File: config.mk
export PLATFORM = asap7
export DESIGN_NAME = id_exe_pipe_reg
export DESIGN_NICKNAME = d
export VERILOG_FILES = /design/src/rtl/pipe_pkg.sv /design/src/rtl/pipe_act_sel.sv /design/src/rtl/id_exe_pipe_reg.sv
export SDC_FILE = /design/constraint.sdc
export NUM_CORES = 1
export LEC_CHECK = 0
export ABC_CLOCK_PERIOD_IN_PS = 330
export BUFFER_PORTS_ARGS = -buffer_cell BUFx2_ASAP7_75t_R
export CORE_MARGIN = 1.5
export CORE_UTILIZATION = 54
export CORNER = BC
export DETAILED_ROUTE_END_ITERATION = 6
export GPL_TIMING_DRIVEN = 0
export PLACE_DENSITY = 0.87
export SLEW_MARGIN = 10
export SYNTH_ARGS = -nofsm -noshare
export SYNTH_HDL_FRONTEND = slang
export SYNTH_SLANG_ARGS = --single-unit
File: constraint.sdc
# times in ps, capacitances in fF
create_clock -name clk -period 330 [get_ports clk]
set_input_delay 49.5 -clock clk [delete_from_list [all_inputs] [get_ports clk]]
set_output_delay 49.5 -clock clk [all_outputs]
set_load 0.5 [all_outputs]
File: src/rtl/pipe_pkg.sv
// Shared pipeline types: field widths, the ID/EX bundle, its bubble value and the
// per-edge action decoded from freeze/flush/hazard.
package pipe_pkg;

    localparam int DATA_W = 32;
    localparam int REG_W  = 5;
    localparam int CMD_W  = 4;
    localparam int CNT_W  = 16;
    localparam logic [CNT_W-1:0] CNT_MAX = '1;

    typedef struct packed {
        logic [DATA_W-1:0] pc;
        logic [DATA_W-1:0] val1;
        logic [DATA_W-1:0] val2;
        logic [DATA_W-1:0] stVal;
        logic [DATA_W-1:0] imm;
        logic [REG_W-1:0]  src1;
        logic [REG_W-1:0]  src2;
        logic [REG_W-1:0]  dst;
        logic [CMD_W-1:0]  exeCmd;
        logic              memREn;
        logic              memWEn;
        logic              wbEn;
        logic              isImm;
        logic              brType;
        logic              valid;
    } id_exe_t;

    // Register indices of 0 never match in hazard/forwarding, so an all-zero
    // bundle is a harmless NOP that cannot cause a false stall.
    localparam id_exe_t ID_EXE_BUBBLE = '0;

    typedef enum logic [1:0] {
        HOLD,
        FLUSH,
        BUBBLE,
        LOAD
    } pipe_act_e;

    function automatic logic [CNT_W-1:0] satInc(input logic [CNT_W-1:0] cnt);
        return (cnt == CNT_MAX) ? cnt : cnt + 1'b1;
    endfunction

endpackage

File: src/rtl/pipe_act_sel.sv
// Priority decode of the pipeline controls into one action per edge.
// Also used by the IF/ID register, which treats BUBBLE as HOLD.
module pipe_act_sel
    import pipe_pkg::*;
(
    input  logic      freeze_i,
    input  logic      flush_i,
    input  logic      hazard_i,
    output pipe_act_e act_o
);

    // Freeze beats flush, flush beats hazard.
    always_comb begin
        act_o = LOAD;
        if (freeze_i) begin
            act_o = HOLD;
        end else if (flush_i) begin
            act_o = FLUSH;
        end else if (hazard_i) begin
            act_o = BUBBLE;
        end
    end

endmodule

File: src/rtl/id_exe_pipe_reg.sv
// ID/EX pipeline register with bubble insertion and freeze hold.
// Optional STALL_STATS_EN adds saturating bubble/flush counters.
module id_exe_pipe_reg
    import pipe_pkg::*;
(
    input  logic              clk,
    input  logic              rst,
    input  logic              freeze,
    input  logic              flush,
    input  logic              hazard,
    input  logic [DATA_W-1:0] id_pc,
    input  logic [DATA_W-1:0] id_val1,
    input  logic [DATA_W-1:0] id_val2,
    input  logic [DATA_W-1:0] id_st_val,
    input  logic [DATA_W-1:0] id_imm,
    input  logic [REG_W-1:0]  id_src1,
    input  logic [REG_W-1:0]  id_src2,
    input  logic [REG_W-1:0]  id_dst,
    input  logic [CMD_W-1:0]  id_exe_cmd,
    input  logic              id_mem_r_en,
    input  logic              id_mem_w_en,
    input  logic              id_wb_en,
    input  logic              id_is_imm,
    input  logic              id_br_type,
    output logic [DATA_W-1:0] exe_pc,
    output logic [DATA_W-1:0] exe_val1,
    output logic [DATA_W-1:0] exe_val2,
    output logic [DATA_W-1:0] exe_st_val,
    output logic [DATA_W-1:0] exe_imm,
    output logic [REG_W-1:0]  exe_src1,
    output logic [REG_W-1:0]  exe_src2,
    output logic [REG_W-1:0]  exe_dst,
    output logic [CMD_W-1:0]  exe_exe_cmd,
    output logic              exe_mem_r_en,
    output logic              exe_mem_w_en,
    output logic              exe_wb_en,
    output logic              exe_is_imm,
    output logic              exe_br_type,
`ifdef STALL_STATS_EN
    output logic [CNT_W-1:0]  bubble_cnt,
    output logic [CNT_W-1:0]  flush_cnt,
`endif
    output logic              exe_valid
);

    pipe_act_e act;
    id_exe_t   loadVal;
    id_exe_t   stage_d;
    id_exe_t   stage_q;

    pipe_act_sel uActSel (
        .freeze_i (freeze),
        .flush_i  (flush),
        .hazard_i (hazard),
        .act_o    (act)
    );

    always_comb begin
        loadVal        = ID_EXE_BUBBLE;
        loadVal.pc     = id_pc;
        loadVal.val1   = id_val1;
        loadVal.val2   = id_val2;
        loadVal.stVal  = id_st_val;
        loadVal.imm    = id_imm;
        loadVal.src1   = id_src1;
        loadVal.src2   = id_src2;
        loadVal.dst    = id_dst;
        loadVal.exeCmd = id_exe_cmd;
        loadVal.memREn = id_mem_r_en;
        loadVal.memWEn = id_mem_w_en;
        loadVal.wbEn   = id_wb_en;
        loadVal.isImm  = id_is_imm;
        loadVal.brType = id_br_type;
        loadVal.valid  = 1'b1;
    end

    always_comb begin
        stage_d = stage_q;
        unique case (act)
            HOLD:          stage_d = stage_q;
            FLUSH, BUBBLE: stage_d = ID_EXE_BUBBLE;
            LOAD:          stage_d = loadVal;
            default:       stage_d = stage_q;
        endcase
    end

    always_ff @(posedge clk or negedge rst) begin
        if (!rst) begin
            stage_q <= ID_EXE_BUBBLE;
        end else begin
            stage_q <= stage_d;
        end
    end

`ifdef STALL_STATS_EN
    logic [CNT_W-1:0] bubbleCnt_q;
    logic [CNT_W-1:0] flushCnt_q;

    always_ff @(posedge clk or negedge rst) begin
        if (!rst) begin
            bubbleCnt_q <= '0;
            flushCnt_q  <= '0;
        end else begin
            if (act == BUBBLE) bubbleCnt_q <= satInc(bubbleCnt_q);
            if (act == FLUSH)  flushCnt_q  <= satInc(flushCnt_q);
        end
    end

    assign bubble_cnt = bubbleCnt_q;
    assign flush_cnt  = flushCnt_q;
`endif

    assign exe_pc       = stage_q.pc;
    assign exe_val1     = stage_q.val1;
    assign exe_val2     = stage_q.val2;
    assign exe_st_val   = stage_q.stVal;
    assign exe_imm      = stage_q.imm;
    assign exe_src1     = stage_q.src1;
    assign exe_src2     = stage_q.src2;
    assign exe_dst      = stage_q.dst;
    assign exe_exe_cmd  = stage_q.exeCmd;
    assign exe_mem_r_en = stage_q.memREn;
    assign exe_mem_w_en = stage_q.memWEn;
    assign exe_wb_en    = stage_q.wbEn;
    assign exe_is_imm   = stage_q.isImm;
    assign exe_br_type  = stage_q.brType;
    assign exe_valid    = stage_q.valid;

endmodule

==> results of run 1 <==
==> flip-flops by register name (all words and copies together) (netlist names), 4 cells and up <==
name,count
exe_imm,32
exe_exe_cmd,4
exe_val2,32
exe_src2,5
exe_src1,5
exe_val1,32
exe_pc,32
exe_dst,5
exe_st_val,32
==> path summary, 6_finish.rpt <==
path                                start             end  slack (ps)  cells after the start
min reg2reg                exe_st_val[31]  exe_st_val[31]          48                      2
max                            exe_pc[21]      exe_pc[21]         150                      2
max reg2reg                     exe_valid       exe_valid         243                      3
min                           id_val1[31]    exe_val1[31]           5                      3
min in group asynchronous             rst    exe_val2[10]           8                      2
max in group asynchronous             rst  exe_exe_cmd[1]         215                      3
==> cell type report <==
type | count | share of cell area, %
Buffer | 61 | 3.81
Clock buffer | 21 | 2.54
Clock inverter | 11 | 1.25
Inverter | 186 | 4.97
Multi-Input combinational cell | 371 | 21.1
Sequential cell | 185 | 42.6
Tap cell | 108 | 1.91
Tie cell | 185 | 4.92
Timing Repair Buffer | 375 | 16.9
==> synth_stat cells (all sizes together) <==
master	n	area, um2
INV	186	8.18
AO21	185	18.4
DFFASRHQN	185	70.1
AND3	184	16.1
BUF	61	6.27
AND2	1	0.0875
NOR2	1	0.146
TIEHI	1	0.0437
==> kinds of logic (layout without fill, tap and decap cells) <==
logic type             after synthesis  in the layout
flip-flops                         185            185
buffers and inverters              247            654
AO/OA/AOI/OAI                      185            185
AND/OR/NAND/NOR                    186            186
other                                1            185
==> report_power, final <==
part	total [W]	leakage [nW]	switching [W]	internal [W]
Sequential	0.000610	19.4	0.0000142	0.000596
Clock	0.000726	4.95	0.000345	0.000382
Combinational	0.000329	55.7	0.000162	0.000167
==> stage by stage <==
stage / setup slack [ps] / power [W] / area (um2)
after floorplan: 185 / 0.000801 / 127
after global placement: 43.2 / 0.000944 / 158
after detailed placement: 160 / 0.000950 / 158
after CTS: 148 / 0.00167 / 165
after global routing: 143 / 0.00171 / 165
final: 150 / 0.00167 / 165
==> metal layers <==
metal  part of all wire, %  vias to the layer above  track usage, %
M1                       -                     3515               -
M2                      30                     4975            24.7
M3                      42                     1000            20.8
M4                      21                      201            8.99
M5                     7.2                        0            5.45
M6                       0                        0               0
M7                       0                        -               0
==> critical path: stages (launching register included) <==
cell and delay (ps):
DFFASRHQNx1 40, INVx1 12, BUFx2 15
==> results.cfg, run 1 <==
[status]
status = complete, no violations

[drt]
drt-initial-drc-count = 269
drc_errors = 0
wl_m3_um = 1350
viasPerCell = 6.45
vias = 9691
ant_nets = 0
routed-wl-m4_um = 669
wl_m2_um = 955
firstDrtPassIters = 4
routed_wl_um = 3200
wl_per_cell_um = 2.13

[clock_tree]
clk_pin_slew_worst_paths_ps = 15
cts_tree = built
clk_path_buf_depth = 2
hold_buffers = 0
insertion_delay_ps = 63
cts.htree.levels = 4
cts_sinks = 185
cts_buffers = 17
post_cts_resized = 0
cts_root_buffer = BUFx4
cts_setup_buffers = 0

[yosys]
syn_inst = 804
synth_xor_area_share_pct = 0
synthSimpleGateAreaFrac_pct = 13.7
syn_area_per_cell_um2 = 0.148
synth_comb_area_leader = compound AO/OA/AOI/OAI gates
synth_compound_area_share_pct = 15.4
synth_warnings = 1
ys_types = 14
synth_seq_cells = 185
synth_fa_ha_area_share_pct = 0
ys_seq_area_share_pct = 58.8
synth.cell_area_um2 = 119

[layout]
most-common-layout-cells = BUFx2, INVx1, DFFASRHQNx1, TIEHIx1, AND3x1
syn2layout_area_growth_pct = 38.0
instances_no_fill = 1503
layout-drive-gt1-share_pct = 44.5
final_common_cell = BUFx2
antenna_cells = 0
utilization_pct = 76.0
multi_input_area_um2 = 34.7
register_area_um2 = 70.1
nFillCells = 1082
fin_nets = 1571

[die]
dieArea_um2 = 319
initial_core_util_pct = 55.1
rows = 54
ioPinCount = 374
fp.dieW_um = 17.9
core_um2 = 217
die_h_um = 17.9

[timing]
worst_pin_slew_ps = 122
setup_tns_ps = 0
drv_slew = 0
skew_ps = 0
slew-limit-headroom_pct = 61.9
rsz0062_at_grt = no
fin_crit_ps = 180
hold_viol_final = 0
holdWs_ps = 5.30
setup_viol = 0
fin_crit_sh_pct = 54.6
fmax_mhz = 5550

[critical_path]
start_kind = flop
worstPathArrival_ps = 131
crit_required_ps = 281
cp-end-kind = output pin
critPathMaxFanout = 2
worstSetupPathType = reg2out

[placed_design]
dp_hpwl_um = 2570
routabilityCongestion = 0.580
place_inst = 1470
io_buffers = 372

[power]
pwr_density_cell_mw_per_mm2 = 10100
leakage_nw = 80.0
ir_worst_vdd_uv = 5490

[global_routing]
grt_first_pass_wirelength_um = 4870
grt_pass1_vias = 8983
grt_max_degree = 73
overflow = 0
grt.total_usage_pct = 11.9

[flow_run]
maxCapViolCount = 0

[worst_hold_path]
hp-class = in2reg
No activity file was read; power rests on OpenSTA's default activity.
==> run 2, diff against run 1 <==
- ABC_AREA: not set -> 1
- ABC_CLOCK_PERIOD_IN_PS: 330 -> 150
- CORE_UTILIZATION: 54 -> 46
- PLACE_DENSITY: 0.87 -> 0.78
- clock period: 330 -> 150 ps (I/O delays scaled with it)
==> results.cfg, run 2 <==
[status]
status = finished with violations
violations = hold timing, setup timing

[global_routing]
grt.total_usage_pct = 14.1
grt_pass1_vias = 12700
overflow = 0
grt_max_degree = 68
grt_first_pass_wirelength_um = 6900

[die]
core_um2 = 274
die_h_um = 19.7
dieArea_um2 = 388
fp.dieW_um = 19.7
initial_core_util_pct = 46.8
ioPinCount = 374
rows = 61

[layout]
fin_nets = 2543
antenna_cells = 0
layout-drive-gt1-share_pct = 53.7
final_common_cell = BUFx2
syn2layout_area_growth_pct = 86.0
fin_area_um2 = 238
most-common-layout-cells = BUFx2, BUFx3, INVx1
instances_no_fill = 2489

[placed_design]
pre_cts_slack_ps = 14.3
routabilityCongestion = 0.555
place_inst = 1648
dp_hpwl_um = 2600
io_buffers = 372
placed_area_um2 = 168

[timing]
skew_ps = 0
slew-limit-headroom_pct = 57.4
fmax_mhz = 6030
fin_crit_ps = 166
worst_pin_slew_ps = 136
drv_slew = 0
fin_crit_sh_pct = 110
hold_viol_final = 1
holdWs_ps = -0.773
setup_viol = 157
fin_ws_ps = -15.7
rsz0062_at_grt = yes

[power]
ir_worst_vdd_uv = 11000
leakage_nw = 128
pwr_density_cell_mw_per_mm2 = 18000
power_w = 0.00429

[critical_path]
rr_startpoint = exe_imm[8]
reg2reg_depth = 9
cp-end-kind = output pin
worstReg2RegEnd = exe_imm[8]
worstSetupPathType = reg2out
crit_required_ps = 128
worstPathArrival_ps = 143
start_kind = flop
critPathMaxFanout = 2
reg2reg_slack_ps = 4

[worst_hold_path]
hp-class = in2async

[clock_tree]
cts_buffers = 17
cts.htree.levels = 4
clk_pin_slew_worst_paths_ps = 16
cts_sinks = 185
cts_root_buffer = BUFx4
clk_path_buf_depth = 2
insertion_delay_ps = 62
cts_tree = built

[yosys]
ys_types = 12
synth_top_area_share_pct = 54.7
yosys-top-cells-count = INVx1, DFFASRHQNx1, OAI21x1, NAND2x1, BUFx4f
synth.cell_area_um2 = 128
synth_warnings = 1
synth_top_cell_by_area = DFFASRHQNx1
syn_inst = 968
ys.flop_type = DFFASRHQNx1
ys_seq_area_share_pct = 54.7
syn_area_per_cell_um2 = 0.132
netlist_top_cells_area = DFFASRHQNx1, OAI21x1, INVx1
synth_seq_cells = 185
synthArstFlopShare_pct = 100
synth.most_common_cell = INVx1

[drt]
firstDrtPassIters = 4
drc_errors = 0
routed_wl_um = 5930
wl_per_cell_um = 2.38
viasPerCell = 6.09
vias = 15200
drt-initial-drc-count = 309
ant_nets = 0

[flow_run]
maxCapViolCount = 0
-- run 2: changes by cell type after synthesis, moves of 4 or more --
cell | before | now
AND3x1 | 184 | 0
AO21x1 | 35 | 0
AO21x2 | 150 | 0
BUFx2 | 26 | 14
BUFx3 | 14 | 10
BUFx4f | 1 | 15
BUFx6f | 19 | 2
INVx1 | 185 | 369
NAND2x1 | 0 | 184
OAI21x1 | 0 | 185
-- run 2: repair_timing --
| item | in CTS | in global routing |
|---|---|---|
| setup buffers | 160 | 84 |
| hold buffers | 370 | 196 |
| endpoints found under the hold margin | 250 | 123 |
| setup endpoints to repair | 185 | 186 |
| resized for setup | 185 | 14 |
-- run 2: layout make-up --
| class | count | area [um2] |
|---|---|---|
| buffer | 41 | 3.94 |
| clock buffer | 21 | 3.92 |
| clock inverter | 11 | 1.43 |
| fill | 825 | 35.5 |
| inverter | 370 | 16.4 |
| multi-input combinational | 371 | 38.0 |
| sequential | 185 | 70.1 |
| tap | 122 | 3.56 |
| tie | 185 | 8.09 |
| timing repair buffer | 1183 | 93.0 |
-- run 2: worst max path at each step --
stage | end | slack (ps) | from
2_1_floorplan | exe_dst[0] | 31 | freeze
3_3_place_gp | exe_imm[13] | -119 | rst
3_5_place_dp | exe_st_val[1] | 14 | flush
4_1_cts | exe_st_val[28] | -7 | exe_st_val[28]
5_1_grt | exe_src2[0] | -21 | exe_src2[0]
6_report | exe_src2[0] | -16 | exe_src2[0]
-- run 2: worst max-delay path, cell delays in order, from the launching register on --
cell	delay, ps
DFFASRHQNx1	47
INVx1	15
BUFx3	16
-- run 2: per-stage QoR --
stage	TNS [ps]	utilization, %	hold slack, ps
after global routing	-1594	87.0	-5.79
after detailed placement	0	61.2	35.6
after CTS	-403	79.1	-32.4
final	-645	87.0	-0.773
after global placement	-19226	60.9	35.3
after floorplan	0	-	5.60
-- run 2: logic make-up after synthesis --
group | count (synthesis) | synth area share, %
compound gates | 185 | 16.8
flops | 185 | 54.7
other cells | 1 | 0.0341
simple gates | 186 | 12.7
buf+inv | 411 | 15.7
-- run 2: layer usage --
layer / part of all wire [%] / global-route usage, % / up-vias / wire [um]
M7: 0 / 0 / - / 0
M1: - / - / 5275 / -
M6: 0 / 0 / 0 / 0
M2: 25 / 26.5 / 7844 / 1470
M4: 14 / 6.50 / 348 / 854
M3: 53 / 30.7 / 1698 / 3170
M5: 7.5 / 5.54 / 0 / 443
-- run 2: report_power, final --
group | leakage (nW) | internal [W] | switching, W
sequential | 19.4 | 0.00131 | 0.0000436
combinational | 105 | 0.000744 | 0.000643
clock | 4.45 | 0.000770 | 0.000775
total | 128 | 0.00282 | 0.00146
==> run 3, diff against run 2 <==
- CORE_UTILIZATION: 46 -> 47
- CTS_BUF_LIST: not set -> BUFx8_ASAP7_75t_R
- PLACE_DENSITY: 0.78 -> 0.8
==> results.cfg, run 3 (synthesis gave the netlist of run 2 again) <==
[status]
status = finished with violations
violations = hold timing, setup timing

[critical_path]
worstSetupPathType = reg2out
cp-end-kind = output pin
crit_required_ps = 128
reg2reg_depth = 4
crit_chain = INVx1 -> BUFx3
critPathMaxFanout = 2
slowest_delay_ps = 46
start_kind = flop
rr_startpoint = exe_src1[3]
critPathSlowestCell = DFFASRHQNx1
worstPathArrival_ps = 128
reg2reg_slack_ps = 46
cp-startpoint = exe_src1[3]
worstReg2RegEnd = exe_src1[3]

[power]
p_sw_w = 0.00133
pwr_density_cell_mw_per_mm2 = 18400
power_w = 0.00369
ir_worst_vdd_uv = 9980
swShare_pct = 36.1
power_frac_clock_pct = 37.6
intPower_w = 0.00236
pwr-share-seq_pct = 36.4
leakage_nw = 93.7
pwr-share-comb_pct = 26.1

[placed_design]
dp_hpwl_um = 2630
routabilityCongestion = 0.562
io_buffers = 372
placed_area_um2 = 168

[die]
ioPinCount = 374
initial_core_util_pct = 48.1
dieArea_um2 = 381
die_h_um = 19.5
fp.dieW_um = 19.5
rows = 60
core_um2 = 267

[drt]
firstDrtPassIters = 4
routed_wl_um = 3930
routed-wl-m4_um = 648
wl_per_cell_um = 1.91
drc_errors = 0
drt-initial-drc-count = 304
ant_nets = 0
wl_m2_um = 1110
wl_m3_um = 1940
vias = 11800
viasPerCell = 5.75

[timing]
fin_ws_ps = -0.321
fmax_mhz = 6650
hold_viol_final = 6
setup_viol = 1
drv_slew = 0
skew_ps = 0
slew-limit-headroom_pct = 41.4
setup_tns_ps = -0.321
worst_pin_slew_ps = 188
fin_crit_sh_pct = 100
rsz0062_at_grt = yes
fin_crit_ps = 150
holdWs_ps = -4.54

[layout]
most-common-layout-cells = BUFx2, INVx1, OAI21x1, DFFASRHQNx1, TIEHIx1
multi_input_area_um2 = 37.9
fin_area_um2 = 201
register_area_um2 = 70.1
nFillCells = 1096
fin_nets = 2106
final_common_cell = BUFx2
antenna_cells = 0
syn2layout_area_growth_pct = 56.7
layout-drive-gt1-share_pct = 42.5

[clock_tree]
insertion_delay_ps = 48
cts.htree.levels = 4
cts_tree = built
clk_pin_slew_worst_paths_ps = 19
clk_path_buf_depth = 2
cts_sinks = 185
cts_buffers = 17
cts_root_buffer = BUFx8

[worst_hold_path]
hp-class = in2async

[global_routing]
grt_pass1_vias = 11400
grt_max_degree = 69
grt_first_pass_wirelength_um = 5880
overflow = 0
grt.total_usage_pct = 11.9

[flow_run]
maxCapViolCount = 0
==> run 3: per-layer routing <==
metal  global-route usage [%]  vias up  part of all wire, %
M1                          -     4401                    -
M2                       23.0     6125                   28
M3                       24.5     1047                   50
M4                       6.83      222                   17
M5                       4.29        2                  5.6
M6                          0        0                    0
M7                          0        -                    0
==> run 3: final cells by class <==
cell class | instances | area share, %
buffer | 41 | 1.96
clock inverter | 15 | 1.61
inverter | 370 | 8.07
tie | 185 | 4.03
multi-input combinational | 371 | 18.9
timing repair buffer | 746 | 27.3
clock buffer | 17 | 1.48
sequential | 185 | 34.9
tap | 120 | 1.74
==> run 3: worst max path at each step <==
stage,end,slack [ps],depth (start not counted)
4_1_cts,exe_src1[0],6,2
6_report,exe_src1[3],-0.3,2
3_3_place_gp,exe_imm[16],-115,1
3_5_place_dp,exe_st_val[9],16,6
2_1_floorplan,exe_dst[0],31,6
5_1_grt,exe_src1[3],-1,2
==> run 3: worst max-delay path, delay by kind of cell, from the launching register on <==
family | cells | cell delay (ps)
flip-flops | 1 | 46
buffers and inverters | 2 | 29
==> run 3: repair_timing <==
action	4_1_cts	5_1_grt
setup endpoints to repair	0	2
gates resized for setup	0	2
hold buffers	336	35
setup buffers	0	1
endpoints found under the hold margin	208	46
==> run 3: power by group through the flow <==
stage	clock [W]	sequential, W	combinational [W]
after floorplan	0	0.00137	0.000401
after global placement	0	0.00137	0.000709
after detailed placement	0	0.00137	0.000725
after CTS	0.00139	0.00134	0.000920
after global routing	0.00144	0.00134	0.00101
final	0.00139	0.00134	0.000961
==> run 3: through the flow <==
step / setup WS [ps] / hold slack [ps] / cells / util, %
after floorplan: 31.0 / 5.60 / 1152 / -
after global placement: -115 / 35.4 / 1644 / 62.5
after detailed placement: 16.3 / 35.6 / 1646 / 62.8
after CTS: 6.38 / -17.0 / 2014 / 74.3
after global routing: -1.50 / 0.102 / 2050 / 75.3
final: -0.321 / -4.54 / 2050 / 75.3
